Note: the PDK is modified. The flow below ran on ASAP7 with modified .lib files, in which the cells' delays, pin capacitances and power were randomly rescaled. The results are therefore not those of the original ASAP7. The other PDK files (.lef, .gds, wire RC) are unchanged.

`src/rtl/alu_operand_sequencer.sv`:
```
// alu_operand_sequencer: debounced operand entry A then B/cin for the adder, with a held result register.
// Defining ACCUM_CHAIN_EN makes a press in SHOW chain the result into op_a and go to LOAD_B.
module alu_operand_sequencer #(
   parameter int WIDTH     = 8,
   parameter int DB_CYCLES = 16
) (
   input  logic             clk,
   input  logic             rst,
   input  logic [WIDTH-1:0] sw_in,
   input  logic             sw_cin,
   input  logic             btn_store,
   output logic [WIDTH-1:0] op_a,
   output logic [WIDTH-1:0] op_b,
   output logic             cin,
   input  logic [WIDTH-1:0] sum_in,
   input  logic             cout_in,
   output logic [WIDTH-1:0] result,
   output logic             result_cout,
   output logic             result_valid,
   output logic [1:0]       state_led
);
   localparam int CW = $clog2(DB_CYCLES + 1);
   typedef enum logic [1:0] {LOAD_A = 2'b00, LOAD_B = 2'b01, ADD = 2'b10, SHOW = 2'b11} state_t;
   state_t         state;
   logic           sync1, sync2, db_level, db_prev;
   logic [CW-1:0]  cnt;
   logic           store_pulse;
   // Counter runs only while the synced level disagrees with the debounced one.
   always_ff @(posedge clk) begin
      if (rst) begin
         sync1    <= 1'b0;
         sync2    <= 1'b0;
         db_level <= 1'b0;
         db_prev  <= 1'b0;
         cnt      <= '0;
      end else begin
         sync1   <= btn_store;
         sync2   <= sync1;
         db_prev <= db_level;
         if (sync2 == db_level) cnt <= '0;
         else if (cnt == CW'(DB_CYCLES - 1)) begin
            db_level <= sync2;
            cnt      <= '0;
         end else cnt <= cnt + 1'b1;
      end
   end
   assign store_pulse = db_level & ~db_prev;
   always_ff @(posedge clk) begin
      if (rst) begin
         state        <= LOAD_A;
         op_a         <= '0;
         op_b         <= '0;
         cin          <= 1'b0;
         result       <= '0;
         result_cout  <= 1'b0;
         result_valid <= 1'b0;
      end else begin
         case (state)
            LOAD_A: if (store_pulse) begin
               op_a  <= sw_in;
               state <= LOAD_B;
            end
            LOAD_B: if (store_pulse) begin
               op_b  <= sw_in;
               cin   <= sw_cin;
               state <= ADD;
            end
            ADD: begin
               result       <= sum_in;
               result_cout  <= cout_in;
               result_valid <= 1'b1;
               state        <= SHOW;
            end
            default: if (store_pulse) begin
               result_valid <= 1'b0;
`ifdef ACCUM_CHAIN_EN
               op_a  <= result;
               state <= LOAD_B;
`else
               state <= LOAD_A;
`endif
            end
         endcase
      end
   end
   assign state_led = state;
endmodule

```
`config.mk`:
```
export PLATFORM = asap7
export DESIGN_NAME = alu_operand_sequencer
export DESIGN_NICKNAME = d
export VERILOG_FILES = /design/src/rtl/alu_operand_sequencer.sv
export SDC_FILE = /design/constraint.sdc
export NUM_CORES = 1
export LEC_CHECK = 0
export BUFFER_PORTS_ARGS = -buffer_cell BUFx2_ASAP7_75t_R
export CAP_MARGIN = 20
export CORE_MARGIN = 1.5
export CORE_UTILIZATION = 35
export CORNER = TC
export DETAILED_ROUTE_END_ITERATION = 10
export GPL_ROUTABILITY_DRIVEN = 0
export PLACE_DENSITY_LB_ADDON = 0.25
export RECOVER_POWER = 100
export SYNTH_ARGS = -nofsm -noshare
export SYNTH_HDL_FRONTEND = slang
export SYNTH_SLANG_ARGS = --single-unit
export TC_NLDM_LIB_FILES = /design/modified/asap7sc7p5t_AO_RVT_TT_nldm_211120.lib /design/modified/asap7sc7p5t_INVBUF_RVT_TT_nldm_220122.lib /design/modified/asap7sc7p5t_OA_RVT_TT_nldm_211120.lib /design/modified/asap7sc7p5t_SIMPLE_RVT_TT_nldm_211120.lib /design/modified/asap7sc7p5t_SEQ_RVT_TT_nldm_220123.lib
```
`constraint.sdc`:
```
# times in ps, capacitances in fF
create_clock -name clk -period 260 [get_ports clk]
set_input_delay 52 -clock clk [delete_from_list [all_inputs] [get_ports clk]]
set_output_delay 52 -clock clk [all_outputs]
set_load 10 [all_outputs]
```
`asap7_excerpts/config.mk`:
```
# From asap7/config.mk (excerpt)
# A value set with ?= is a default, which the design's own settings replace.
export DONT_USE_CELLS          = *x1p*_ASAP7* *xp*_ASAP7*
export DONT_USE_CELLS          += SDF* ICG*
export PLACE_DENSITY ?= 0.60
export MIN_ROUTING_LAYER       ?= M2
export MIN_CLK_ROUTING_LAYER   ?= M4
export MAX_ROUTING_LAYER       ?= M7
```
`asap7_excerpts/tech.lef`:
```
# From asap7/lef/asap7_tech_1x_201209.lef (excerpt)
LAYER M1
  TYPE ROUTING ;
  DIRECTION VERTICAL ;
  PITCH 0.036 ;
  WIDTH 0.018 ;
END M1
LAYER M2
  TYPE ROUTING ;
  DIRECTION HORIZONTAL ;
  WIDTH 0.018 ;
  PITCH 0.045 0.036 ;
END M2
LAYER M3
  TYPE ROUTING ;
  DIRECTION VERTICAL ;
  PITCH 0.036 ;
  WIDTH 0.018 ;
END M3
LAYER M4
  TYPE ROUTING ;
  DIRECTION HORIZONTAL ;
  PITCH 0.048 ;
  WIDTH 0.024 ;
END M4
LAYER M5
  TYPE ROUTING ;
  DIRECTION VERTICAL ;
  PITCH 0.048 ;
  WIDTH 0.024 ;
END M5
LAYER M6
  TYPE ROUTING ;
  DIRECTION HORIZONTAL ;
  PITCH 0.064 ;
  WIDTH 0.032 ;
END M6
LAYER M7
  TYPE ROUTING ;
  DIRECTION VERTICAL ;
  PITCH 0.064 ;
  WIDTH 0.032 ;
  TYPE ROUTING ;
  DIRECTION VERTICAL ;
END M7
# From asap7/lef/asap7sc7p5t_28_R_1x_220121a.lef (excerpt)
SITE asap7sc7p5t
  CLASS CORE ;
  SIZE 0.054 BY 0.270 ;
END asap7sc7p5t
```
`asap7_excerpts/setRC.tcl`:
```
# From asap7/setRC.tcl (excerpt)
# kohm/um and fF/um, for estimates until the routed wires are extracted.
set_layer_rc -layer M2 -resistance 4.62311E-02 -capacitance 1.84542E-01
set_layer_rc -layer M3 -resistance 3.63251E-02 -capacitance 1.53955E-01
set_layer_rc -layer M4 -resistance 2.03083E-02 -capacitance 1.89434E-01
set_layer_rc -layer M5 -resistance 1.93005E-02 -capacitance 1.71593E-01
set_layer_rc -layer M6 -resistance 1.18619E-02 -capacitance 1.76146E-01
set_layer_rc -layer M7 -resistance 1.25311E-02 -capacitance 1.47030E-01
set_wire_rc -signal -resistance 3.23151E-02 -capacitance 1.73323E-01
set_wire_rc -clock -resistance 5.13971E-02 -capacitance 1.44549E-01
```
`asap7_excerpts/modified/cells.lib`:
```
/* modified .lib: these are not the original PDK's values */
/* An excerpt, not the whole library; the values are the modified ones that the flow read. Cells:
   for some kinds of gate, the type with the most total area after synthesis (run 1). Some cells of
   the worst setup path after synthesis (run 1) are included. Delay tables are given for some arcs
   of that path, cut to the rows and columns near its slews and loads. The other tables are samples,
   cut to their first index points. All files have the units and conditions of the first. Everything
   else is left out. */
/* /design/modified/asap7sc7p5t_AO_RVT_TT_nldm_211120.lib (modified) */
library (asap7sc7p5t_AO_RVT_TT_nldm_211120) {
  delay_model : table_lookup;
  capacitive_load_unit (1,ff);
  leakage_power_unit : "1pW";
  time_unit : "1ps";
  voltage_unit : "1V";
  nom_voltage : 0.7;
  lu_table_template (delay_template_7x7_x1) {
    variable_1 : input_net_transition;
    variable_2 : total_output_net_capacitance;
  }
  cell (AO21x1_ASAP7_75t_R) {
    area : 0.08748;
    leakage_power () {
      value : 161.373;
    }
    pin (Y) {
      direction : output;
      function : "(A1 * A2) + (B)";
      timing () {
        related_pin : "A1";
        timing_sense : positive_unate;
        timing_type : combinational;
        cell_rise (delay_template_7x7_x1) {
          index_1 ("5, 10, 20");
          index_2 ("0.72, 1.44");
          values ( \
            "18.8479, 22.5473", \
            "20.1003, 23.7979", \
            "22.4008, 26.1023" \
          );
        }
      }
    }
    pin (A1) {
      direction : input;
      capacitance : 0.517103;
    }
    pin (A2) {
      direction : input;
      capacitance : 0.530119;
    }
    pin (B) {
      direction : input;
      capacitance : 0.530785;
    }
  }
}
/* /design/modified/asap7sc7p5t_INVBUF_RVT_TT_nldm_220122.lib (modified) */
library (asap7sc7p5t_INVBUF_RVT_TT_nldm_211120) {
  lu_table_template (delay_template_7x7_x1) {
    variable_1 : input_net_transition;
    variable_2 : total_output_net_capacitance;
  }
  power_lut_template (power_template_7x7_x1) {
    variable_1 : input_transition_time;
    variable_2 : total_output_net_capacitance;
  }
  cell (BUFx2_ASAP7_75t_R) {
    area : 0.0729;
    leakage_power () {
      value : 122.783;
    }
    pin (Y) {
      direction : output;
      function : "A";
    }
    pin (A) {
      direction : input;
      capacitance : 0.539622;
    }
  }
  cell (BUFx3_ASAP7_75t_R) {
    area : 0.08748;
    pin (Y) {
      direction : output;
      function : "A";
      timing () {
        related_pin : "A";
        timing_sense : positive_unate;
        timing_type : combinational;
        cell_rise (delay_template_7x7_x1) {
          index_1 ("10, 20");
          index_2 ("1.44, 2.88, 5.76");
          values ( \
            "16.2526, 18.5279, 22.5357", \
            "19.3793, 21.6321, 25.6129" \
          );
        }
      }
    }
    pin (A) {
      direction : input;
      capacitance : 0.635886;
    }
  }
  cell (INVx1_ASAP7_75t_R) {
    area : 0.04374;
    leakage_power () {
      value : 46.5545;
    }
    pin (Y) {
      direction : output;
      function : "!A";
      timing () {
        related_pin : "A";
        timing_sense : negative_unate;
        timing_type : combinational;
        cell_rise (delay_template_7x7_x1) {
          index_1 ("40, 80");
          index_2 ("0.72, 1.44");
          values ( \
            "13.3364, 17.5938", \
            "17.9212, 23.9048" \
          );
        }
      }
      internal_power () {
        related_pin : "A";
        rise_power (power_template_7x7_x1) {
          index_1 ("5, 10, 20");
          index_2 ("0.72, 1.44");
          values ( \
            "0.11185, 0.114776", \
            "0.106938, 0.109699", \
            "0.105216, 0.106961" \
          );
        }
      }
    }
    pin (A) {
      direction : input;
      capacitance : 0.551736;
    }
  }
}
/* /design/modified/asap7sc7p5t_OA_RVT_TT_nldm_211120.lib (modified) */
library (asap7sc7p5t_OA_RVT_TT_nldm_211120) {
  lu_table_template (delay_template_7x7_x1) {
    variable_1 : input_net_transition;
    variable_2 : total_output_net_capacitance;
  }
  power_lut_template (power_template_7x7_x1) {
    variable_1 : input_transition_time;
    variable_2 : total_output_net_capacitance;
  }
  cell (OA211x2_ASAP7_75t_R) {
    area : 0.11664;
    leakage_power () {
      value : 136.264;
    }
    pin (Y) {
      direction : output;
      function : "(A1 * B * C) + (A2 * B * C)";
      timing () {
        related_pin : "A2";
        timing_sense : positive_unate;
        timing_type : combinational;
        cell_rise (delay_template_7x7_x1) {
          index_1 ("5, 10, 20, 40");
          index_2 ("1.44, 2.88");
          values ( \
            "26.1326, 30.3438", \
            "27.4825, 31.703", \
            "30.5904, 34.8427", \
            "36.3204, 40.5156" \
          );
        }
      }
      internal_power () {
        related_pin : "C";
        when : "(!A1 * A2 * B)";
        rise_power (power_template_7x7_x1) {
          index_1 ("5, 10");
          index_2 ("1.44, 2.88");
          values ( \
            "0.178802, 0.184675", \
            "0.176929, 0.182935" \
          );
        }
      }
    }
    pin (A1) {
      direction : input;
      capacitance : 0.488092;
    }
    pin (A2) {
      direction : input;
      capacitance : 0.516908;
    }
    pin (B) {
      direction : input;
      capacitance : 0.393812;
    }
    pin (C) {
      direction : input;
      capacitance : 0.404454;
    }
  }
}
/* /design/modified/asap7sc7p5t_SIMPLE_RVT_TT_nldm_211120.lib (modified) */
library (asap7sc7p5t_SIMPLE_RVT_TT_nldm_211120) {
  lu_table_template (delay_template_7x7_x1) {
    variable_1 : input_net_transition;
    variable_2 : total_output_net_capacitance;
  }
  cell (AND3x1_ASAP7_75t_R) {
    area : 0.08748;
    leakage_power () {
      value : 127.965;
    }
    pin (Y) {
      direction : output;
      function : "(A * B * C)";
    }
    pin (A) {
      direction : input;
      capacitance : 0.442316;
    }
    pin (B) {
      direction : input;
      capacitance : 0.414761;
    }
    pin (C) {
      direction : input;
      capacitance : 0.414217;
    }
  }
  cell (AND4x1_ASAP7_75t_R) {
    area : 0.10206;
    pin (Y) {
      direction : output;
      function : "(A * B * C * D)";
      timing () {
        related_pin : "D";
        timing_sense : positive_unate;
        timing_type : combinational;
        cell_rise (delay_template_7x7_x1) {
          index_1 ("20, 40, 80");
          index_2 ("0.72, 1.44");
          values ( \
            "33.3376, 37.6569", \
            "36.0424, 40.4189", \
            "40.1081, 44.5681" \
          );
        }
      }
    }
    pin (A) {
      direction : input;
      capacitance : 0.445965;
    }
    pin (B) {
      direction : input;
      capacitance : 0.414391;
    }
    pin (C) {
      direction : input;
      capacitance : 0.411978;
    }
    pin (D) {
      direction : input;
      capacitance : 0.425834;
    }
  }
  cell (NAND2x1_ASAP7_75t_R) {
    area : 0.08748;
    leakage_power () {
      value : 113.132;
    }
    pin (Y) {
      direction : output;
      function : "(!A) + (!B)";
      timing () {
        related_pin : "A";
        timing_sense : negative_unate;
        timing_type : combinational;
        cell_rise (delay_template_7x7_x1) {
          index_1 ("5, 10");
          index_2 ("0.72, 1.44, 2.88");
          values ( \
            "8.92431, 11.4735, 16.4456", \
            "10.3995, 13.0324, 17.9879" \
          );
        }
      }
    }
    pin (A) {
      direction : input;
      capacitance : 0.881263;
    }
    pin (B) {
      direction : input;
      capacitance : 0.881395;
    }
  }
  cell (NOR2x1_ASAP7_75t_R) {
    area : 0.08748;
    leakage_power () {
      value : 114.888;
    }
    pin (Y) {
      direction : output;
      function : "(!A * !B)";
      timing () {
        related_pin : "A";
        timing_sense : negative_unate;
        timing_type : combinational;
        cell_rise (delay_template_7x7_x1) {
          index_1 ("5, 10");
          index_2 ("0.72, 1.44, 2.88");
          values ( \
            "9.68598, 12.614, 18.3823", \
            "11.2552, 14.2064, 20.0046" \
          );
        }
      }
    }
    pin (A) {
      direction : input;
      capacitance : 0.700952;
    }
    pin (B) {
      direction : input;
      capacitance : 0.712026;
    }
  }
  cell (OR5x1_ASAP7_75t_R) {
    area : 0.11664;
    leakage_power () {
      value : 90.6501;
    }
    pin (Y) {
      direction : output;
      function : "(A) + (B) + (C) + (D) + (E)";
      timing () {
        related_pin : "A";
        timing_sense : positive_unate;
        timing_type : combinational;
        cell_rise (delay_template_7x7_x1) {
          index_1 ("5, 10, 20");
          index_2 ("0.72, 1.44, 2.88");
          values ( \
            "14.2255, 17.0091, 22.1213", \
            "15.7147, 18.4762, 23.5734", \
            "18.5609, 21.3019, 26.3803" \
          );
        }
      }
    }
    pin (A) {
      direction : input;
      capacitance : 0.382329;
    }
    pin (B) {
      direction : input;
      capacitance : 0.347554;
    }
    pin (C) {
      direction : input;
      capacitance : 0.346324;
    }
    pin (D) {
      direction : input;
      capacitance : 0.346791;
    }
    pin (E) {
      direction : input;
      capacitance : 0.374399;
    }
  }
  cell (XOR2x1_ASAP7_75t_R) {
    area : 0.17496;
    leakage_power () {
      value : 204.222;
    }
    pin (Y) {
      direction : output;
      function : "(A * !B) + (!A * B)";
      timing () {
        related_pin : "A";
        timing_sense : positive_unate;
        timing_type : combinational;
        when : "!B";
        cell_rise (delay_template_7x7_x1) {
          index_1 ("5, 10, 20");
          index_2 ("0.72, 1.44, 2.88");
          values ( \
            "20.2836, 24.0039, 30.9325", \
            "22.3013, 25.9487, 32.8998", \
            "26.0946, 29.7056, 36.633" \
          );
        }
      }
    }
    pin (A) {
      direction : input;
      capacitance : 1.12406;
    }
    pin (B) {
      direction : input;
      capacitance : 1.12671;
    }
  }
}
/* /design/modified/asap7sc7p5t_SEQ_RVT_TT_nldm_220123.lib (modified) */
library (asap7sc7p5t_SEQ_RVT_TT_nldm_220123) {
  lu_table_template (delay_template_7x7) {
    variable_1 : input_net_transition;
    variable_2 : total_output_net_capacitance;
  }
  power_lut_template (passive_power_template_7x1) {
    variable_1 : input_transition_time;
  }
  cell (DFFHQNx1_ASAP7_75t_R) {
    area : 0.2916;
    leakage_power () {
      value : 199.871;
    }
    pin (QN) {
      direction : output;
      function : "IQN";
      timing () {
        related_pin : "CLK";
        timing_sense : non_unate;
        timing_type : rising_edge;
        cell_fall (delay_template_7x7) {
          index_1 ("5, 10");
          index_2 ("1.44, 2.88, 5.76");
          values ( \
            "60.2486, 70.1444, 84.9317", \
            "62.3161, 72.2129, 87.0007" \
          );
        }
      }
    }
    pin (CLK) {
      direction : input;
      capacitance : 0.365547;
      internal_power () {
        when : "(!D * !QN)";
        fall_power (passive_power_template_7x1) {
          index_1 ("5, 10");
          values ( \
            "0.338564, 0.336539" \
          );
        }
      }
    }
    pin (D) {
      direction : input;
      capacitance : 0.430293;
    }
    ff (IQN,IQNN) {
      clocked_on : "CLK";
      next_state : "!D";
    }
  }
}
```
The following results are with the modified .lib, not the original.
**Cells and area after synthesis (run 1), for the excerpt's cell types**

Cells by type:

| cell type | count | area (µm²) |
|---|---|---|
| DFFHQNx1 | 38 | 11.081 |
| OA211x2 | 27 | 3.149 |
| INVx1 | 31 | 1.356 |
| OR5x1 | 9 | 1.050 |
| BUFx2 | 12 | 0.875 |
| AND3x1 | 6 | 0.525 |
| BUFx3 | 6 | 0.525 |
| NAND2x1 | 3 | 0.262 |
| AND4x1 | 2 | 0.204 |
| NOR2x1 | 2 | 0.175 |
| XOR2x1 | 1 | 0.175 |
| AO21x1 | 1 | 0.087 |
| types not in the excerpt (10) | 33 | 3.587 |
| all cells | 171 | 23.051 |

**Cell delays on the worst setup path before layout (run 1)**

Ideal clock, no wire load.

- Kind: register -> register
- Launch clock arrival: 0.0 ps

Arcs:

| cell type | arc | transitions | input slew (ps) | load (fF) | arc delay (ps) |
|---|---|---|---|---|---|
| DFFHQNx1 | CLK->QN | rise->fall | 0.0 | 3.68 | 72.2 |
| INVx1 | A->Y | fall->rise | 47.7 | 1.38 | 18.4 |
| AND4x1 | D->Y | rise->rise | 21.0 | 0.64 | 33.0 |
| BUFx3 | A->Y | rise->rise | 15.4 | 5.20 | 23.4 |
| OA211x2 | A2->Y | rise->rise | 18.5 | 0.43 | 27.1 |

- Arrival: 174.2 ps
- Data required time: 235.8 ps
- Slack: 61.6 ps

The following results are with the modified .lib, not the original.
==> results.yml, run 1 <==
floorplanning:
  io-pin-count: 50
  num_rows: 29
  die_height_um: 11.1
  core-area_um2: 63.4
  die_w_um: 11.1
  initial_core_util: 0.363
  dieArea_um2: 124
synth:
  synth_cells: 171
  synth_top_cell_by_area: "DFFHQNx1"
  seq_area_frac_synth: 0.481
  yosysWarnings: 1
  ys_top_cells_by_area: "DFFHQNx1 48%, OA211x2 14%, INVx1 5.9%"
  synthArstFlopShare: 0
  syn_area_per_cell_um2: 0.135
  synth_top_cell_area_share: 0.481
  synth_flop_cell: "DFFHQNx1"
  synth_area_um2: 23.1
  ys_ff_latch: 38
  synthesis.nets: 192
  synth_cell_types: 22
routing:
  postRouteAntennaNets: 0
  wl_um: 450
  vias: 1603
  firstDrtPassIters: 4
  vias_per_cell: 5.85
  drt_iter0_drc: 24
  wl_per_cell_um: 1.64
  post-route-drc-count: 0
setup_path:
  path_max_fanout: 12
  end_kind: "primary output"
  worstPathRequired_ps: 208
  cp-start-kind: "register"
  path_class: "reg -> out"
  r2r_start: "state_led[1]"
  cp.arrival_ps: 195
  cp-startpoint: "state_led[1]"
min_path:
  holdCritPathClass: "in -> reg"
  hold_start: "rst"
clock_tree:
  cts_sinks: 38
  cts_tree: "built"
  root_buffer: "BUFx2"
  cts-buffers-inserted: 5
  clock_latency_ps: 47
  cts_resized: 0
  h-tree-depth: 2
  clk_pin_slew_ps: 27
  clock_path_buffers: 2
layout:
  layout_common_cells: "56 x BUFx2, 38 x DFFHQNx1, 31 x INVx1"
  final_cell_count_no_fill: 274
  layout.nets: 236
  design_area_um2: 27.9
  area_delta_synth_final_pct: 20.9
  fillers: 341
  mostFrequentLayoutCell: "BUFx2"
  drive_gt1_frac: 0.468
  num_antenna_cells: 0
global_routing:
  grt_first_pass_wirelength_um: 723
  grt_pass1_vias: 1576
  overflow: 0
  grt_usage: 0.0458
  grt_start_max_net_pins: 31
pwr:
  p_sw_w: 0.0000498
  p_leak_nw: 25.2
  peakVddDrop_v: 0.00114
  internal-power_w: 0.000125
  power_frac_clock: 0.376
  netSwitchingFraction: 0.286
  seq_power_share: 0.585
  p_per_area_mw_per_mm2: 6260
  p_comb_frac: 0.040
place:
  dpl.hpwl_um: 339
  place_inst: 265
  portBuffers: 49
  placed_area_um2: 27.2
timing:
  skew_ps: 3.16
  setup_tns_ps: 0
  finalHoldViolCount: 0
  timing.final.crit_share: 0.950
  drv_slew: 0
  min_period_ps: 247
  max_clock_freq_mhz: 4050
  maxSlewHeadroom: 0.792
  rsz0062_at_grt: "false"
  setup_viol: 0
  tightest_slew_ps: 66.5
run_status:
  status: "finished, final reports clean"
run:
  cap_violations: 0
## worst paths after layout
path,end,slack [ps],depth (start not counted)
min,sync2,8,2
min reg2reg,sync2,54,1
max,state_led[1],13,2
max reg2reg,op_b[5],52,2
## power groups by stage
stage / Clock [W] / Sequential (W) / Combinational, W
floorplan: 0 / 0.000106 / 0.00000278
global route: 0.0000730 / 0.000102 / 0.00000746
finish: 0.0000655 / 0.000102 / 0.00000691
detailed placement: 0 / 0.000106 / 0.00000700
global placement: 0 / 0.000106 / 0.00000705
CTS: 0.0000679 / 0.000102 / 0.00000701
## critical path, cell delays in order (launching register included)
cell      delay (ps)
DFFHQNx1          88
INVx4             20
BUFx2             39
## cells by family (layout without fill, tap and decap cells)
logic type | Yosys count | after routing | share of synthesized area
buf+inv | 52 | 97 | 0.137
flops | 38 | 38 | 0.481
compound gates | 34 | 34 | 0.178
simple gates | 45 | 45 | 0.189
xor+xnor | 2 | 2 | 0.0145
## cells in the mapped netlist, types with 2 or more instances
cell	n
OA21x2	2
NOR2x1	2
OR4x1	9
INVx1	31
AND2x2	3
DFFHQNx1	38
NAND2x1	3
OAI21x1	2
OR5x1	9
AND4x1	2
OR3x1	11
OA211x2	27
BUFx3	6
AND3x1	6
BUFx2	12
OA31x2	2
## area by class of cell
| class | instances | area [um2] | area share |
|---|---|---|---|
| clock inverter | 1 | 0.0583 | 0.00209 |
| clock buffer | 7 | 0.554 | 0.0199 |
| inverter | 33 | 1.50 | 0.0539 |
| multi-input combinational | 81 | 8.81 | 0.316 |
| sequential | 38 | 11.1 | 0.398 |
| tap | 58 | 1.69 | 0.0607 |
| timing repair buffer | 56 | 4.17 | 0.150 |
## timing repair
action                     in CTS  in global routing
setup endpoints to repair       1                  0
hold buffers                    0                  0
hold endpoints to repair        0                  0
setup buffers                   1                  0
## layer usage
layer | up-vias | GRT usage | routed length [um]
M1 | 675 | - | -
M2 | 815 | 0.0978 | 182
M3 | 71 | 0.0817 | 207
M4 | 42 | 0.0169 | 24
M5 | 0 | 0.0292 | 36
M6 | 0 | 0 | 0
M7 | - | 0 | 0
## state kept, by name, indices dropped and copies added, names as in the netlist
register,flops
op_a,8
op_b,8
result,8
cnt,5
state_led,2
cin,1
db_level,1
db_prev,1
result_cout,1
result_valid,1
sync1,1
sync2,1
## metrics by stage
step	setup WS [ps]	util	power (W)	hold WS, ps
finish	12.9	0.439	0.000174	7.72
global route	1.99	0.439	0.000182	3.62
CTS	11.8	0.440	0.000177	6.08
detailed placement	47.5	0.429	0.000113	54.6
global placement	48.8	0.429	0.000113	53.5
floorplan	61.6	-	0.000109	45.2
Power figures use the tool's default switching activity.
==> run 2, diff against run 1 <==
ABC_AREA = 1   (was not set)
SETUP_SLACK_MARGIN = 15.0   (was not set)
The following results are with the modified .lib, not the original.
==> run 2 against run 1 <==
Compared with the run above:
- clock power increased by 6.1%
- combinational power rose by 69%
- worst hold slack better by 1.7 ps
- largest power group unchanged
- synthesized area grew 14%
- largest cell class is now multi-input gates
- count of clock-buffer cells in the layout down 2
- clock skew rose by 2.4 ps
- critical endpoint unchanged
==> results.yml, run 2 <==
timing:
  min_period_ps: 237
  maxSlewHeadroom: 0.633
  timing.final.crit_share: 0.913
  rsz0062_at_grt: "false"
  timing.final.ws_setup_ps: 22.7
  max_clock_freq_mhz: 4210
  finalHoldViolCount: 0
  skew_ps: 5.55
  setup_tns_ps: 0
  setup_viol: 0
  drv_slew: 0
  tightest_slew_ps: 118
global_routing:
  grt_usage: 0.0418
  grt_first_pass_wirelength_um: 734
  grt_start_max_net_pins: 21
  overflow: 0
  grt_pass1_vias: 1645
synth:
  synth_cell_types: 22
  synth_top_cell_by_area: "DFFHQNx1"
  synthArstFlopShare: 0
  ys_top_cells_by_area: "DFFHQNx1 42%, NOR2x1 10%, OAI21x1 8.4%"
  synth_flop_cell: "DFFHQNx1"
  synth_top_cell_area_share: 0.422
  yosysWarnings: 1
  ys_ff_latch: 38
  synth_cells: 221
  syn_area_per_cell_um2: 0.119
  synth_area_um2: 26.3
  synth.most_common_cell: "INVx1"
  synth_comb_area_leader: "simple AND/OR/NAND/NOR gates"
  synth_compound_area_frac: 0.122
  synth_xor_area_frac: 0.0183
  seq_area_frac_synth: 0.422
  synth_adder_area_share: 0
  synth-simple-area-share: 0.299
  synthesis.nets: 242
  synthTopCellsByCount: "41 x INVx1, 38 x DFFHQNx1, 30 x NOR2x1"
layout:
  num_antenna_cells: 0
  area_delta_synth_final_pct: 19.1
  top_regs: "op_a x8, op_b x8, result x8"
  fillers: 430
  final_cell_count_no_fill: 330
  drive_gt1_frac: 0.328
  layout.nets: 288
  layout_common_cells: "58 x BUFx2, 41 x INVx1, 38 x DFFHQNx1"
  mostFrequentLayoutCell: "BUFx2"
routing:
  vias_per_cell: 5.07
  firstDrtPassIters: 3
  vias: 1674
  wl_um: 455
  postRouteAntennaNets: 0
  post-route-drc-count: 0
  wl_per_cell_um: 1.38
  drt_iter0_drc: 43
place:
  portBuffers: 49
  place_inst: 320
  dpl_worst_slack_ps: 45.6
  dpl.hpwl_um: 358
floorplanning:
  io-pin-count: 50
  die_height_um: 11.7
  dieArea_um2: 136
  core-area_um2: 72.3
  num_rows: 31
  die_w_um: 11.7
  initial_core_util: 0.363
clock_tree:
  cts_tree: "built"
  cts_hold_buf: 0
  root_buffer: "BUFx2"
  clock_latency_ps: 49
  cts_sinks: 38
  cts-buffers-inserted: 5
  clk_pin_slew_ps: 33
  h-tree-depth: 2
  clock_path_buffers: 2
setup_path:
  path_max_fanout: 7
  worstPathRequired_ps: 208
  cp-start-kind: "register"
  cp-startpoint: "state_led[1]"
  cp.arrival_ps: 185
  path_class: "reg -> out"
  r2r_start: "state_led[0]"
  end_kind: "primary output"
run_status:
  status: "finished, final reports clean"
pwr:
  p_leak_nw: 31.0
  peakVddDrop_v: 0.00137
  p_per_area_mw_per_mm2: 5850
run:
  cap_violations: 0
min_path:
  hold_start: "rst"
  holdCritPathClass: "in -> reg"
run 2: critical path, cell delays in order (launching register included):
cell      delay (ps)
DFFHQNx1          73
INVx2             20
BUFx2             39
run 2: worst paths after layout:
path / endpoint / depth (start not counted) / slack [ps]
setup / recovery: state_led[1] / 2 / 23
hold / removal: sync2 / 2 / 9
setup reg to reg: op_b[2] / 5 / 37
hold reg to reg: sync2 / 1 / 52
run 2: final cells by class:
type	instances	area [um2]	area share
clock buffers	5	0.365	0.0117
repair buffers	58	4.30	0.138
well taps	62	1.81	0.0578
flip-flops and latches	38	11.1	0.354
clock inverters	3	0.233	0.00746
multi-input cells	120	11.4	0.366
inverters	44	2.06	0.0657
run 2: what timing repair did:
action,4_1_cts,5_1_grt
resized for setup,0,1
gates cloned,0,0
setup buffers,2,0
endpoints found under the setup margin,2,1
run 2: metal layers:
layer	vias to the layer above	routed length [um]	track usage
M7	-	0	0
M6	0	0	0
M5	0	35	0.0206
M4	38	31	0.0194
M3	73	198	0.0772
M2	814	190	0.0883
M1	749	-	-
run 2: power breakdown:
part	switching, W	total (W)	internal, W
sequential	0.000000276	0.000102	0.000101
clock	0.0000532	0.0000695	0.0000163
combinational	0.00000726	0.0000117	0.00000444
total	0.0000608	0.000183	0.000122
run 2: metrics by stage:
| step | utilization | total power (W) | cell area [um2] | hold slack [ps] |
|---|---|---|---|---|
| after floorplan | - | 0.000113 | 26.3 | 45.2 |
| after global routing | 0.432 | 0.000192 | 31.3 | 6.60 |
| after CTS | 0.435 | 0.000186 | 31.4 | 7.80 |
| after global placement | 0.424 | 0.000118 | 30.7 | 53.9 |
| after detailed placement | 0.424 | 0.000118 | 30.7 | 53.7 |
| final | 0.432 | 0.000183 | 31.3 | 9.42 |
run 2: cell families after synthesis:
| group | Yosys count |
|---|---|
| AO/OA/AOI/OAI | 30 |
| XOR/XNOR | 3 |
| buffers and inverters | 63 |
| flip-flops | 38 |
| AND/OR/NAND/NOR | 87 |
==> run 3, diff against run 2 <==
CORE_UTILIZATION = 31   (was 35)
REMOVE_ABC_BUFFERS = 1   (was not set)
SLEW_MARGIN = 25   (was not set)
The following results are with the modified .lib, not the original.
==> run 3 against run 2 <==
Compared with the run above:
- clock skew shrank 0.98 ps
- global-route usage is 0.30 points lower
- total power decreased by 4.2%
- core utilization is 4.6 points lower
- sequential power is essentially flat
- die area rose by 9.5%
- worst hold slack improved by 2.6 ps
- critical path type unchanged
- critical endpoint unchanged
- largest power group unchanged
==> results.yml, run 3 (same netlist as run 2, synthesis figures left out) <==
setup_path:
  crit_end: "state_led[1]"
  cp.arrival_ps: 184
  path_class: "reg -> out"
  crit_family: "flip-flops"
  reg2reg_depth: 5
  r2r_start: "state_led[0]"
  path_max_fanout: 10
  end_kind: "primary output"
  slowest_stage: "DFFHQNx2"
  max_stage_delay_ps: 75
  cp-start-kind: "register"
  r2r_setup_slack_ps: 29
  r2r_end: "op_b[1]"
  cp_num_buf_inv: 3
  cp-startpoint: "state_led[1]"
  path_cells: "INVx1 -> BUFx6f -> BUFx12f"
  cp.depth: 3
  worstPathRequired_ps: 208
timing:
  setup_viol: 0
  maxSlewHeadroom: 0.619
  timing.final.ws_setup_ps: 24.0
  finalHoldViolCount: 0
  setup_tns_ps: 0
  tightest_slew_ps: 122
  max_clock_freq_mhz: 4240
  skew_ps: 4.58
  min_period_ps: 236
  rsz0062_at_grt: "false"
  timing.final.crit_share: 0.908
  drv_slew: 0
pwr:
  peakVddDrop_v: 0.00131
  p_per_area_mw_per_mm2: 5540
  p_leak_nw: 31.7
layout:
  layout_common_cells: "60 x BUFx2, 42 x INVx1, 36 x DFFHQNx1"
  fin_util: 0.386
  top_regs: "op_a x8, op_b x8, result x8"
  design_area_um2: 31.6
  layout.nets: 288
  final_cell_count_no_fill: 333
  drive_gt1_frac: 0.330
  num_antenna_cells: 0
  area_delta_synth_final_pct: 20.4
  mostFrequentLayoutCell: "BUFx2"
floorplanning:
  die_w_um: 12.2
  die_height_um: 12.2
  core-area_um2: 81.8
  num_rows: 33
  initial_core_util: 0.321
  io-pin-count: 50
  dieArea_um2: 149
routing:
  postRouteAntennaNets: 0
  post-route-drc-count: 0
  wl_per_cell_um: 1.36
  drt_iter0_drc: 18
  firstDrtPassIters: 3
  vias: 1648
  wl_um: 454
  vias_per_cell: 4.95
global_routing:
  grt_pass1_vias: 1634
  overflow: 0
  grt_start_max_net_pins: 19
  grt_usage: 0.0388
  grt_first_pass_wirelength_um: 738
place:
  dpl.hpwl_um: 359
  portBuffers: 49
  place_inst: 324
  dpl_worst_slack_ps: 40.8
  placed_area_um2: 30.9
run_status:
  status: "finished, final reports clean"
clock_tree:
  root_buffer: "BUFx2"
  cts_sinks: 38
  clk_pin_slew_ps: 28
  clock_path_buffers: 2
  h-tree-depth: 2
  cts-buffers-inserted: 5
  cts_tree: "built"
  clock_latency_ps: 48
min_path:
  holdCritPathClass: "in -> reg"
run:
  cap_violations: 0
==> run 3: worst min path at each step <==
stage,from,endpoint,slack [ps],cells past startpoint
CTS,rst,sync2,9,2
global placement,sync1,sync2,54,1
finish,rst,sync2,12,2
global route,rst,db_prev,8,2
detailed placement,sync1,sync2,54,1
floorplan,rst,db_prev,45,1
==> run 3: worst register-to-register path: stages (launching register included) <==
cell and delay (ps):
DFFHQNx2 77, BUFx2 30, NOR2x1 15, NAND2x1 40, AND2x2 45, NOR2x1 10
==> run 3: what timing repair did <==
action / CTS / global route
hold buffers: 0 / 0
setup buffers: 2 / 0
setup endpoints to repair: 2 / 1
endpoints found under the hold margin: 0 / 0
gates resized for setup: 3 / 5
==> run 3: layout make-up <==
cell class              count  area (um2)
clock buffers               7       0.510
fillers                   465        50.2
inverters                  44        2.04
multi-input cells         120        11.4
flip-flops and latches     38        11.1
well taps                  66        1.92
repair buffers             58        4.59
==> run 3: per-layer routing <==
layer / global-route usage / vias up / routed length (um) / part of all wire
M1: - / 748 / - / -
M2: 0.0794 / 810 / 186 / 0.41
M3: 0.0694 / 63 / 189 / 0.42
M4: 0.0202 / 27 / 43 / 0.095
M5: 0.0227 / 0 / 34 / 0.075
M6: 0 / 0 / 0 / 0
M7: 0 / - / 0 / 0
==> run 3: per-stage QoR <==
| step | hold WS [ps] | power, W |
|---|---|---|
| 5_1_grt | 8.48 | 0.000183 |
| 4_1_cts | 8.79 | 0.000178 |
| 6_report | 12.0 | 0.000175 |
| 3_5_place_dp | 54.2 | 0.000118 |
| 3_3_place_gp | 53.7 | 0.000118 |
| 2_1_floorplan | 45.2 | 0.000113 |
==> run 3: report_power, final <==
group,internal [W],switching [W]
Combinational,0.00000461,0.00000733
Clock,0.0000163,0.0000451
Sequential,0.000102,0.000000283
